### config.mk
export PLATFORM = ihp-sg13g2
export DESIGN_NAME = seg_readback
export DESIGN_NICKNAME = d
export VERILOG_FILES = /design/src/rtl/seg_readback.sv
export SDC_FILE = /design/constraint.sdc
export NUM_CORES = 1
export LEC_CHECK = 0
export BUFFER_PORTS_ARGS = -buffer_cell sg13g2_buf_2
export CORE_MARGIN = 22
export CORE_UTILIZATION = 60
export DETAILED_ROUTE_END_ITERATION = 12
export PLACE_DENSITY = 0.92
export SYNTH_ARGS = -nofsm -noshare
export SYNTH_HDL_FRONTEND = slang
export SYNTH_SLANG_ARGS = --single-unit
### constraint.sdc
create_clock -name clk -period 2.1 [get_ports clk]
set_input_delay 0 -clock clk [delete_from_list [all_inputs] [get_ports clk]]
set_output_delay 0 -clock clk [all_outputs]
set_load 0.01 [all_outputs]
### src/rtl/seg_readback.sv
// seg_readback: samples four 7-segment digit buses and waits until all of
// them hold steady. It then decodes them to a 16-bit hex value. A stable
// pattern that contains a non-hex glyph is reported with a per-digit
// error mask.

// Per-digit glyph decoder: maps one segment pattern to a nibble plus a
// "recognised" flag.
module seg_digit_dec #(
  parameter int ACTIVE_LOW = 1
) (
  input  logic [6:0] seg,
  output logic [3:0] nib,
  output logic       ok
);
  logic [6:0] pat;

  // Normalise to lit=1 (gfedcba), then look the pattern up in the hex glyph table.
  always_comb begin
    pat = (ACTIVE_LOW != 0) ? ~seg : seg;
    nib = 4'h0;
    ok  = 1'b1;
    case (pat)
      7'h3F: nib = 4'h0;
      7'h06: nib = 4'h1;
      7'h5B: nib = 4'h2;
      7'h4F: nib = 4'h3;
      7'h66: nib = 4'h4;
      7'h6D: nib = 4'h5;
      7'h7D: nib = 4'h6;
      7'h07: nib = 4'h7;
      7'h7F: nib = 4'h8;
      7'h6F: nib = 4'h9;
      7'h77: nib = 4'hA;
      7'h7C: nib = 4'hB;
      7'h39: nib = 4'hC;
      7'h5E: nib = 4'hD;
      7'h79: nib = 4'hE;
      7'h71: nib = 4'hF;
      default: ok = 1'b0;
    endcase
  end
endmodule

module seg_readback #(
  parameter int STABLE_CYCLES = 4,  // 1..255 unchanged samples before reporting
  parameter int ACTIVE_LOW    = 1   // 1: segment lit when its bit is 0
) (
  input  logic        clk,
  input  logic        rst,
  input  logic [6:0]  seg0,
  input  logic [6:0]  seg1,
  input  logic [6:0]  seg2,
  input  logic [6:0]  seg3,
  output logic [15:0] value,
  output logic        value_valid,
  output logic        glyph_err,
  output logic [3:0]  err_digit,
  output logic        locked
);
  localparam int NUM_LANES = 4;
  // An all-unlit pattern is never a legal glyph, so it makes a safe reset sample.
  localparam logic [6:0] BLANK = (ACTIVE_LOW != 0) ? 7'h7F : 7'h00;
  localparam logic [7:0] CNT_LAST = 8'(STABLE_CYCLES - 1);

  typedef enum logic {SETTLE = 1'b0, LOCKED = 1'b1} state_t;

  state_t                          state;
  logic [7:0]                      cnt;
  logic [NUM_LANES-1:0][6:0]       seg_in;
  logic [NUM_LANES-1:0][6:0]       s_q;
  logic [NUM_LANES-1:0][3:0]       nib;
  logic [NUM_LANES-1:0]            ok;

  assign seg_in = {seg3, seg2, seg1, seg0};

  // The decoders look at the held sample, not the live inputs, so any
  // evaluation sees exactly the pattern that was counted as stable.
  for (genvar g = 0; g < NUM_LANES; g++) begin : g_lane
    seg_digit_dec #(.ACTIVE_LOW(ACTIVE_LOW)) u_dec (
      .seg (s_q[g]),
      .nib (nib[g]),
      .ok  (ok[g])
    );
  end

  // Stability tracker: restart on any change, and evaluate once after
  // STABLE_CYCLES unchanged samples.
  always_ff @(posedge clk) begin
    if (rst) begin
      state       <= SETTLE;
      cnt         <= 8'd0;
      s_q         <= {NUM_LANES{BLANK}};
      value       <= 16'h0000;
      value_valid <= 1'b0;
      glyph_err   <= 1'b0;
      err_digit   <= 4'h0;
      locked      <= 1'b0;
    end else begin
      value_valid <= 1'b0;
      glyph_err   <= 1'b0;
      if (seg_in != s_q) begin
        s_q    <= seg_in;
        cnt    <= 8'd0;
        state  <= SETTLE;
        locked <= 1'b0;
      end else if (state == SETTLE && cnt == CNT_LAST) begin
        state  <= LOCKED;
        locked <= 1'b1;
        if (&ok) begin
          value       <= nib;
          value_valid <= 1'b1;
          err_digit   <= 4'h0;
        end else begin
          glyph_err <= 1'b1;
          err_digit <= ~ok;
        end
      end else if (state == SETTLE && cnt != 8'hFF) begin
        cnt <= cnt + 8'd1;
      end
    end
  end
endmodule

==> results of run 1 <==
sequential cells by signal, indices dropped and copies added, names as in the netlist:
name,flops
value_valid,1
state,1
value,16
s_q,28
glyph_err,1
err_digit,4
cnt,8
timing repair:
item / in CTS / in global routing
setup buffers: 0 / 0
hold buffers: 29 / 0
resized for setup: 0 / 0
endpoints found under the hold margin: 29 / 0
where the power goes:
group          switching [mW]  internal (mW)
Clock                   0.337          0.580
Combinational           0.125          0.114
Sequential             0.0257           1.51
synthesized netlist by cell type, drive strengths merged:
master	count
a22oi	11
xnor2	27
nand3	12
nand2b	14
xor2	10
tiehi	1
nor2b	40
nor3	16
nand3b	4
nand2	21
nor2	59
a221oi	4
a21o	5
mux2	21
or2	32
a21oi	19
nand4	17
and3	3
inv	12
or4	3
buf	44
and2	19
dfrbpq	59
and4	3
o21ai	21
nor4	16
worst max-delay path by stage:
stage / start / end / slack [ns] / cells past startpoint
3_3_place_gp: s_q[20]$_SDFFE_PP1P_ / value[2]$_SDFFE_PP0P_ / 0.34 / 8
2_1_floorplan: s_q[20]$_SDFFE_PP1P_ / value[2]$_SDFFE_PP0P_ / 0.48 / 11
6_report: s_q[14]$_SDFFE_PP1P_ / value[10]$_SDFFE_PP0P_ / 0.21 / 9
4_1_cts: s_q[3]$_SDFFE_PP1P_ / value[12]$_SDFFE_PP0P_ / 0.23 / 9
3_5_place_dp: s_q[3]$_SDFFE_PP1P_ / value[12]$_SDFFE_PP0P_ / 0.24 / 9
5_1_grt: s_q[3]$_SDFFE_PP1P_ / value[11]$_SDFFE_PP0P_ / 0.06 / 9
metal layers:
metal	share of wire (%)	vias to the layer above	GRT usage, %
Metal1	-	1957	-
Metal2	51	1740	24.2
Metal3	40	233	12.6
Metal4	8.1	4	0.402
Metal5	0.065	-	0
worst reg2reg max path, stage by stage (launching register included):
cell      delay, ns
dfrbpq_1       0.22
buf_1          0.17
nor2_1         0.11
and4_1         0.12
a221oi_1       0.14
nand3_1        0.13
nor3_1         0.25
or4_1          0.19
buf_1          0.21
mux2_2         0.23
cell families after synthesis:
group | after synthesis | synth area share (%)
flops | 59 | 38.6
buf+inv | 56 | 9.58
compound gates | 60 | 8.07
other cells | 1 | 0.0970
xor+xnor | 37 | 7.18
simple gates | 259 | 31.2
mux | 21 | 5.26
layout make-up:
| cell class | count | area [µm²] |
|---|---|---|
| multi-input combinational | 377 | 3870 |
| fill | 560 | 3310 |
| sequential | 59 | 2890 |
| timing repair buffer | 119 | 1220 |
| tie | 59 | 428 |
| clock buffer | 17 | 392 |
| inverter | 12 | 65.3 |
| clock inverter | 5 | 27.2 |
==> metrics, run 1 <==
status=finished, violations left; failing checks=max-fanout violations; number of global-route vias before repair=around 3700; DRT Pass-1 Iters=7; CP arrival=2.11 ns; Longest Clk Path Bufs=2; r2r startpoint=s_q[14]$_SDFFE_PP1P_; Crit path top cell by count=buf_1; worst slack at placement=0.244 ns; Area contributors post-synth=dfrbpq_1 (39%), nor2_1 (5.7%), xnor2_1 (5.2%); minimum clock period=between 1.5 and 2 ns; RSZ-0062 raised after global routing=no; total gr overflow=0; clock sinks=59; Slew HR=85.2%; Synth cell types=32; Crit path max-delay family=simple AND/OR/NAND/NOR gates; final setup TNS=0 ns; Vias/cell=6.07; post-route setup slack=0.206 ns; cell area power density=between 300 and 400 nW/µm²; final hold violation count=0; sequential fraction of the synthesis area=38.6%; Tot GR Track Use=8.92%; # DRC=0; worst-case reg-to-reg path depth=9; Static Leak=approximately 270 nW; most frequent cells in the layout=nor2_1 (59), dfrbpq_1 (59), tiehi (59); Initial DRC Count=292; CP Max Fanout=8; period utilization=approximately 90%; Buf/Inv on CP=2; Cells after DPL=between 500 and 600; max-cap check violation count=0; core area=between 10000 and 15000 µm²; pins over their fanout limit=1; Non-Filler Instances=648; Clock transition at path regs=0.03 ns; Metal4 Routed Length=1260 µm; CTS Root Cell=buf_4; Final Power=2.69 mW; hold path depth=3; Initial Util=61.3%; Final Util=72.9%; n_taps=0; first-pass GRT wire length=24200 µm; ANT nets after route=0; Slew Limit Fails=0; crit path max-delay cell type=nor3_1; die footprint=24200 µm²; reg-to-reg endpoint=value[10]$_SDFFE_PP0P_; CP startpoint kind=flip-flop; post-synthesis cell count=493; Setup crit end kind=flip-flop; Placer Congestion=0.517; post-DP HPWL=11700 µm; ratio of cells with drive above 1 in the final layout=12.0%; critical path class=flip-flop to flip-flop; die extent in y=156 µm; width of the chip=156 µm; Metal2 WL=7980 µm; peak supply drop=3.51 mV; TritonCTS Buffers=17; Layout Skew=0.00846 ns; Seq cells post-synth=around 60; CP cell instances=buf_1, nor2_1, and4_1, a221oi_1, nand3_1, nor3_1, or4_1, buf_1, mux2_2; R2R Setup Slk=just over 0.2 ns; YS warnings=1; Layout area overhead=18.9%; clock latency on the worst-skew pair=0.34 ns; final setup fails=0; min-delay src=seg2[4]; syn avg cell area=15.2 µm²; Post-Route WL=15500 µm; worst min-delay path category=input pin to flip-flop; post-route cell area=8890 µm²; Worst Tran Pin Value=0.372 ns; num rows=29; Mapped Area=roughly 7500 µm²; Metal3 Wirelength=around 6200 µm; Vias=3934; max incr delay on CP=0.25 ns; DP Area=8000 µm²; area leader, netlist=dfrbpq_1; Nets=675; final hold slack=roughly 0.21 ns; PortBufs=52; detailed-route wire length per cell=23.9 µm; Antenna Cells=0; I/O pin count=53; initial antenna violation count=0; Achievable Freq=~530 MHz; H-tree levels=4; critical path data required time=2.31 ns; CTS tree=built; Synth top area share=between 30% and 40%; largest net degree at the start of global routing=17; Hold Crit Endpoint=s_q[18]$_SDFFE_PP1P_
Note: power is estimated with default switching activity, not from simulation.
==> inputs of run 2 (changes only) <==
--- a/config.mk
+++ b/config.mk
@@ -8,6 +8,7 @@
 export BUFFER_PORTS_ARGS = -buffer_cell sg13g2_buf_2
 export CORE_MARGIN = 22
 export CORE_UTILIZATION = 60
+export CTS_BUF_LIST = sg13g2_buf_8 sg13g2_buf_16
 export DETAILED_ROUTE_END_ITERATION = 12
 export PLACE_DENSITY = 0.92
 export SYNTH_ARGS = -nofsm -noshare
==> metrics, run 2 (synthesis gave the netlist of run 1 again) <==
status=finished, violations left; failing checks=max-fanout violations; ratio of cells with drive above 1 in the final layout=12.0%; CP Max Fanout=8; cell area power density=between 300 and 400 nW/µm²; total gr overflow=0; CP arrival=2.07 ns; # DRC=0; DRT Pass-1 Iters=5; Post-Route WL=about 16000 µm; Hold Crit Endpoint=s_q[18]$_SDFFE_PP1P_; Layout area overhead=23.6%; number of global-route vias before repair=~3900; max-cap check violation count=0; Clock transition at path regs=0.03 ns; largest net degree at the start of global routing=17; Final Power=3.35 mW; Antenna Cells=0; Slew HR=approximately 85%; final setup TNS=0 ns; critical path class=flip-flop to flip-flop; TritonCTS Buffers=17; Worst Tran Pin Value=0.373 ns; peak supply drop=3.65 mV; num rows=29; n_taps=0; minimum clock period=approximately 1.9 ns; clock sinks=59; Vias/cell=approximately 6.1; RSZ-0062 raised after global routing=no; worst slack at placement=~0.24 ns; min-delay src=seg2[4]; Initial DRC Count=between 200 and 300; final hold violation count=0; first-pass GRT wire length=25100 µm; worst min-delay path category=input pin to flip-flop; CP startpoint kind=flip-flop; Setup crit end kind=flip-flop; detailed-route wire length per cell=~25 µm; H-tree levels=4; Initial Util=61.3%; PortBufs=52; biggest regs=s_q (28), value (16), cnt (8); Cells after DPL=597; worst-case reg-to-reg path depth=9; die extent in y=156 µm; Nets=675; R2R Setup Slk=0.21 ns; Resized Gates After CTS=0; Static Leak=258 nW; width of the chip=156 µm; Vias=3925; Fillers=a little over 500; initial antenna violation count=0; die footprint=around 24000 µm²; pins over their fanout limit=1; max FFs per register=28; Slew Limit Fails=0; ANT nets after route=0; area of the multi-input gates=roughly 3900 µm²; critical path data required time=between 2 and 2.5 ns; post-route setup slack=0.206 ns; reg-to-reg endpoint=value[11]$_SDFFE_PP0P_; Non-Filler Instances=648; hold path depth=3; CTS Root Cell=buf_8; Post-CTS Repair Setup Buffers=0; clock latency on the worst-skew pair=0.30 ns; final setup fails=0; post-DP HPWL=roughly 12000 µm; sequential cell area=2890 µm²; Layout Skew=0.00986 ns; Achievable Freq=528 MHz; CTS tree=built; Tot GR Track Use=9.27%; I/O pin count=between 50 and 60; Top reg by flops=s_q; r2r startpoint=s_q[14]$_SDFFE_PP1P_; period utilization=about 90%; most frequent cells in the layout=nor2_1 (59), dfrbpq_1 (59), tiehi (59); core area=about 12000 µm²; Placer Congestion=0.517; Longest Clk Path Bufs=2
## run 2: final cells by class
cell class / instances / area share [%]
Tie cell: 59 / 4.63
Timing Repair Buffer: 119 / 13.2
Sequential cell: 59 / 31.2
Multi-Input combinational cell: 377 / 41.8
Clock buffer: 17 / 8.10
Clock inverter: 5 / 0.294
Inverter: 12 / 0.706
## run 2: worst max path at each step
| stage | slack, ns | to | from |
|---|---|---|---|
| after detailed placement | 0.24 | value[12]$_SDFFE_PP0P_ | s_q[3]$_SDFFE_PP1P_ |
| after global routing | 0.06 | value[11]$_SDFFE_PP0P_ | s_q[3]$_SDFFE_PP1P_ |
| after CTS | 0.23 | value[12]$_SDFFE_PP0P_ | s_q[3]$_SDFFE_PP1P_ |
| after floorplan | 0.48 | value[2]$_SDFFE_PP0P_ | s_q[20]$_SDFFE_PP1P_ |
| final | 0.21 | value[11]$_SDFFE_PP0P_ | s_q[14]$_SDFFE_PP1P_ |
| after global placement | 0.34 | value[2]$_SDFFE_PP0P_ | s_q[20]$_SDFFE_PP1P_ |
## run 2: where the power goes
part           switching [mW]  internal, mW
Sequential             0.0260          1.51
Clock                   0.430          1.14
Combinational           0.126         0.114
## run 2: stage by stage
| stage | cell area, µm² | hold slack (ns) | utilization [%] |
|---|---|---|---|
| floorplan | 7900 | 0.109 | - |
| global placement | 8000 | 0.184 | 65.5 |
| detailed placement | 8000 | 0.187 | 65.5 |
| CTS | 9250 | 0.239 | 75.8 |
| global route | 9250 | 0.235 | 75.8 |
| finish | 9250 | 0.251 | 75.8 |
## run 2: metal layers
layer | track usage (%) | vias up | routed length, µm
Metal5 | 0 | - | 0
Metal4 | 0.841 | 0 | 1210
Metal3 | 13.0 | 216 | 6400
Metal2 | 24.9 | 1752 | 8340
Metal1 | - | 1957 | -
## run 2: repair_timing
| item | in CTS | in global routing |
|---|---|---|
| hold endpoints to repair | 29 | 0 |
| setup endpoints to repair | 0 | 0 |
| hold buffers | 29 | 0 |
## run 2: worst max-delay path, stage by stage, from the launching register on
cell	delay, ns
dfrbpq_1	0.22
buf_1	0.17
nor2_1	0.12
and4_1	0.12
a221oi_1	0.14
nand3_1	0.13
nor3_1	0.25
or4_1	0.19
buf_1	0.21
mux2_2	0.23
==> inputs of run 3 (changes only) <==
==> constraint.sdc (replaced) <==
create_clock -name clk -period 1.9 [get_ports clk]
set_input_delay 0 -clock clk [delete_from_list [all_inputs] [get_ports clk]]
set_output_delay 0 -clock clk [all_outputs]
set_load 0.01 [all_outputs]
==> metrics, run 3 (synthesis gave the netlist of run 1 again) <==
Top reg by flops=s_q; minimum clock period=1.81 ns; pins over their fanout limit=1; Layout Skew=0.00565 ns; CP Max Fanout=8; Metal4 Routed Length=between 1500 and 2000 µm; total gr overflow=0; max-cap check violation count=0; post-DP HPWL=12100 µm; detailed-route wire length per cell=25.0 µm; Tot GR Track Use=9.43%; first-pass GRT wire length=roughly 26000 µm; num rows=29; crit path max-delay cell type=nand4_1; clock sinks=~60; Initial Util=between 60% and 70%; CTS Root Cell=buf_8; cell area power density=about 400 nW/µm²; CTS tree=built; worst min-delay path category=input pin to flip-flop; I/O pin count=53; Layout area overhead=24.4%; CP startpoint kind=flip-flop; peak supply drop=approximately 10 mV; Slew Limit Fails=0; most frequent cells in the layout=nor2_1 (59), dfrbpq_1 (59), tiehi (59); final setup fails=0; Clock transition at path regs=roughly 0.03 ns; number of global-route vias before repair=3932; clock latency on the worst-skew pair=0.29 ns; Fillers=500; Slew HR=85.8%; Antenna Cells=0; largest net degree at the start of global routing=17; Vias/cell=6.19; Placer Congestion=0.521; CP cell instances=xnor2_1, nand4_1, nor4_2, nand4_1, or2_1, or4_1, buf_2, a221oi_1; Metal3 Wirelength=6530 µm; ratio of cells with drive above 1 in the final layout=12.0%; Final Power=around 3.7 mW; ANT nets after route=0; Vias=4058; biggest regs=s_q (28), value (16), cnt (8); Static Leak=256 nW; final hold violation count=0; Worst Tran Pin Value=0.357 ns; DRT Pass-1 Iters=5; critical path class=flip-flop to flip-flop; period utilization=95.0%; core area=12200 µm²; Crit path top cell by count=nand4_1; Metal2 WL=~8200 µm; n_taps=0; CP arrival=about 1.9 ns; Setup crit end kind=flip-flop; TritonCTS Buffers=17; width of the chip=156 µm; # DRC=0; max incr delay on CP=0.25 ns; die footprint=24200 µm²; status=finished, violations left; top layer used by detailed routing=Metal5; Achievable Freq=554 MHz; PortBufs=52; Initial DRC Count=421; Longest Clk Path Bufs=2; initial antenna violation count=0; final setup TNS=0 ns; Post-CTS Repair Setup Buffers=0; Nets=683; die extent in y=between 150 and 200 µm; critical path data required time=2.04 ns; Post-Route WL=16400 µm; H-tree levels=4; max FFs per register=28; RSZ-0062 raised after global routing=no; failing checks=max-fanout violations
run 3: cell count changes in the layout (fill, tap and decap cells not counted):
| cell | change |
|---|---|
| buf_2 | +1 |
| buf_1 | +7 |
run 3: what timing repair did:
item / 4_1_cts / 5_1_grt
endpoints found under the hold margin: 30 / 0
setup endpoints to repair: 0 / 9
resized for setup: 0 / 1
hold buffers: 29 / 0
run 3: final cells by class:
| class | count | area, µm² | area share (%) |
|---|---|---|---|
| tie cells | 59 | 428 | 4.60 |
| clock inverters | 5 | 27.2 | 0.292 |
| multi-input cells | 377 | 3870 | 41.5 |
| inverters | 12 | 65.3 | 0.701 |
| flip-flops and latches | 59 | 2890 | 31.0 |
| repair buffers | 127 | 1280 | 13.8 |
| clock buffers | 17 | 749 | 8.05 |
run 3: report_power, final:
group | internal (mW) | switching (mW)
registers | 1.67 | 0.0282
clock network | 1.26 | 0.488
logic | 0.128 | 0.142
total | 3.06 | 0.659
run 3: critical path, delay by kind of cell, from the launching register on:
kind	cells	cell delay [ns]
AO/OA/AOI/OAI	1	0.19
XOR/XNOR	1	0.17
buffers and inverters	1	0.15
flip-flops	1	0.21
AND/OR/NAND/NOR	5	0.93
run 3: path summary, 6_finish.rpt:
kind / startpoint / endpoint / slack, ns / depth (start not counted)
setup / recovery: s_q[23]$_SDFFE_PP1P_ / value[2]$_SDFFE_PP0P_ / 0.09 / 8
hold / removal: seg0[3] / s_q[3]$_SDFFE_PP1P_ / 0.26 / 3
setup reg to reg: s_q[23]$_SDFFE_PP1P_ / value[2]$_SDFFE_PP0P_ / 0.09 / 8
hold reg to reg: cnt[0]$_SDFFE_PP0P_ / cnt[0]$_SDFFE_PP0P_ / 0.35 / 2
run 3: through the flow:
step                cells  utilization (%)  instance area (µm²)  worst slack [ns]  hold WS [ns]
finish                656             76.3                 9310            0.0945         0.257
floorplan             551                -                 7900             0.276         0.109
global route          656             76.3                 9310           0.00273         0.245
global placement      605             66.0                 8060             0.149         0.186
detailed placement    605             66.0                 8060             0.108         0.187
CTS                   656             76.3                 9310            0.0419         0.241
run 3: metal layers:
metal   track usage [%]  vias up
Metal1                -     1979
Metal2             24.9     1808
Metal3             13.4      254
Metal4            0.975       17
Metal5                0        -
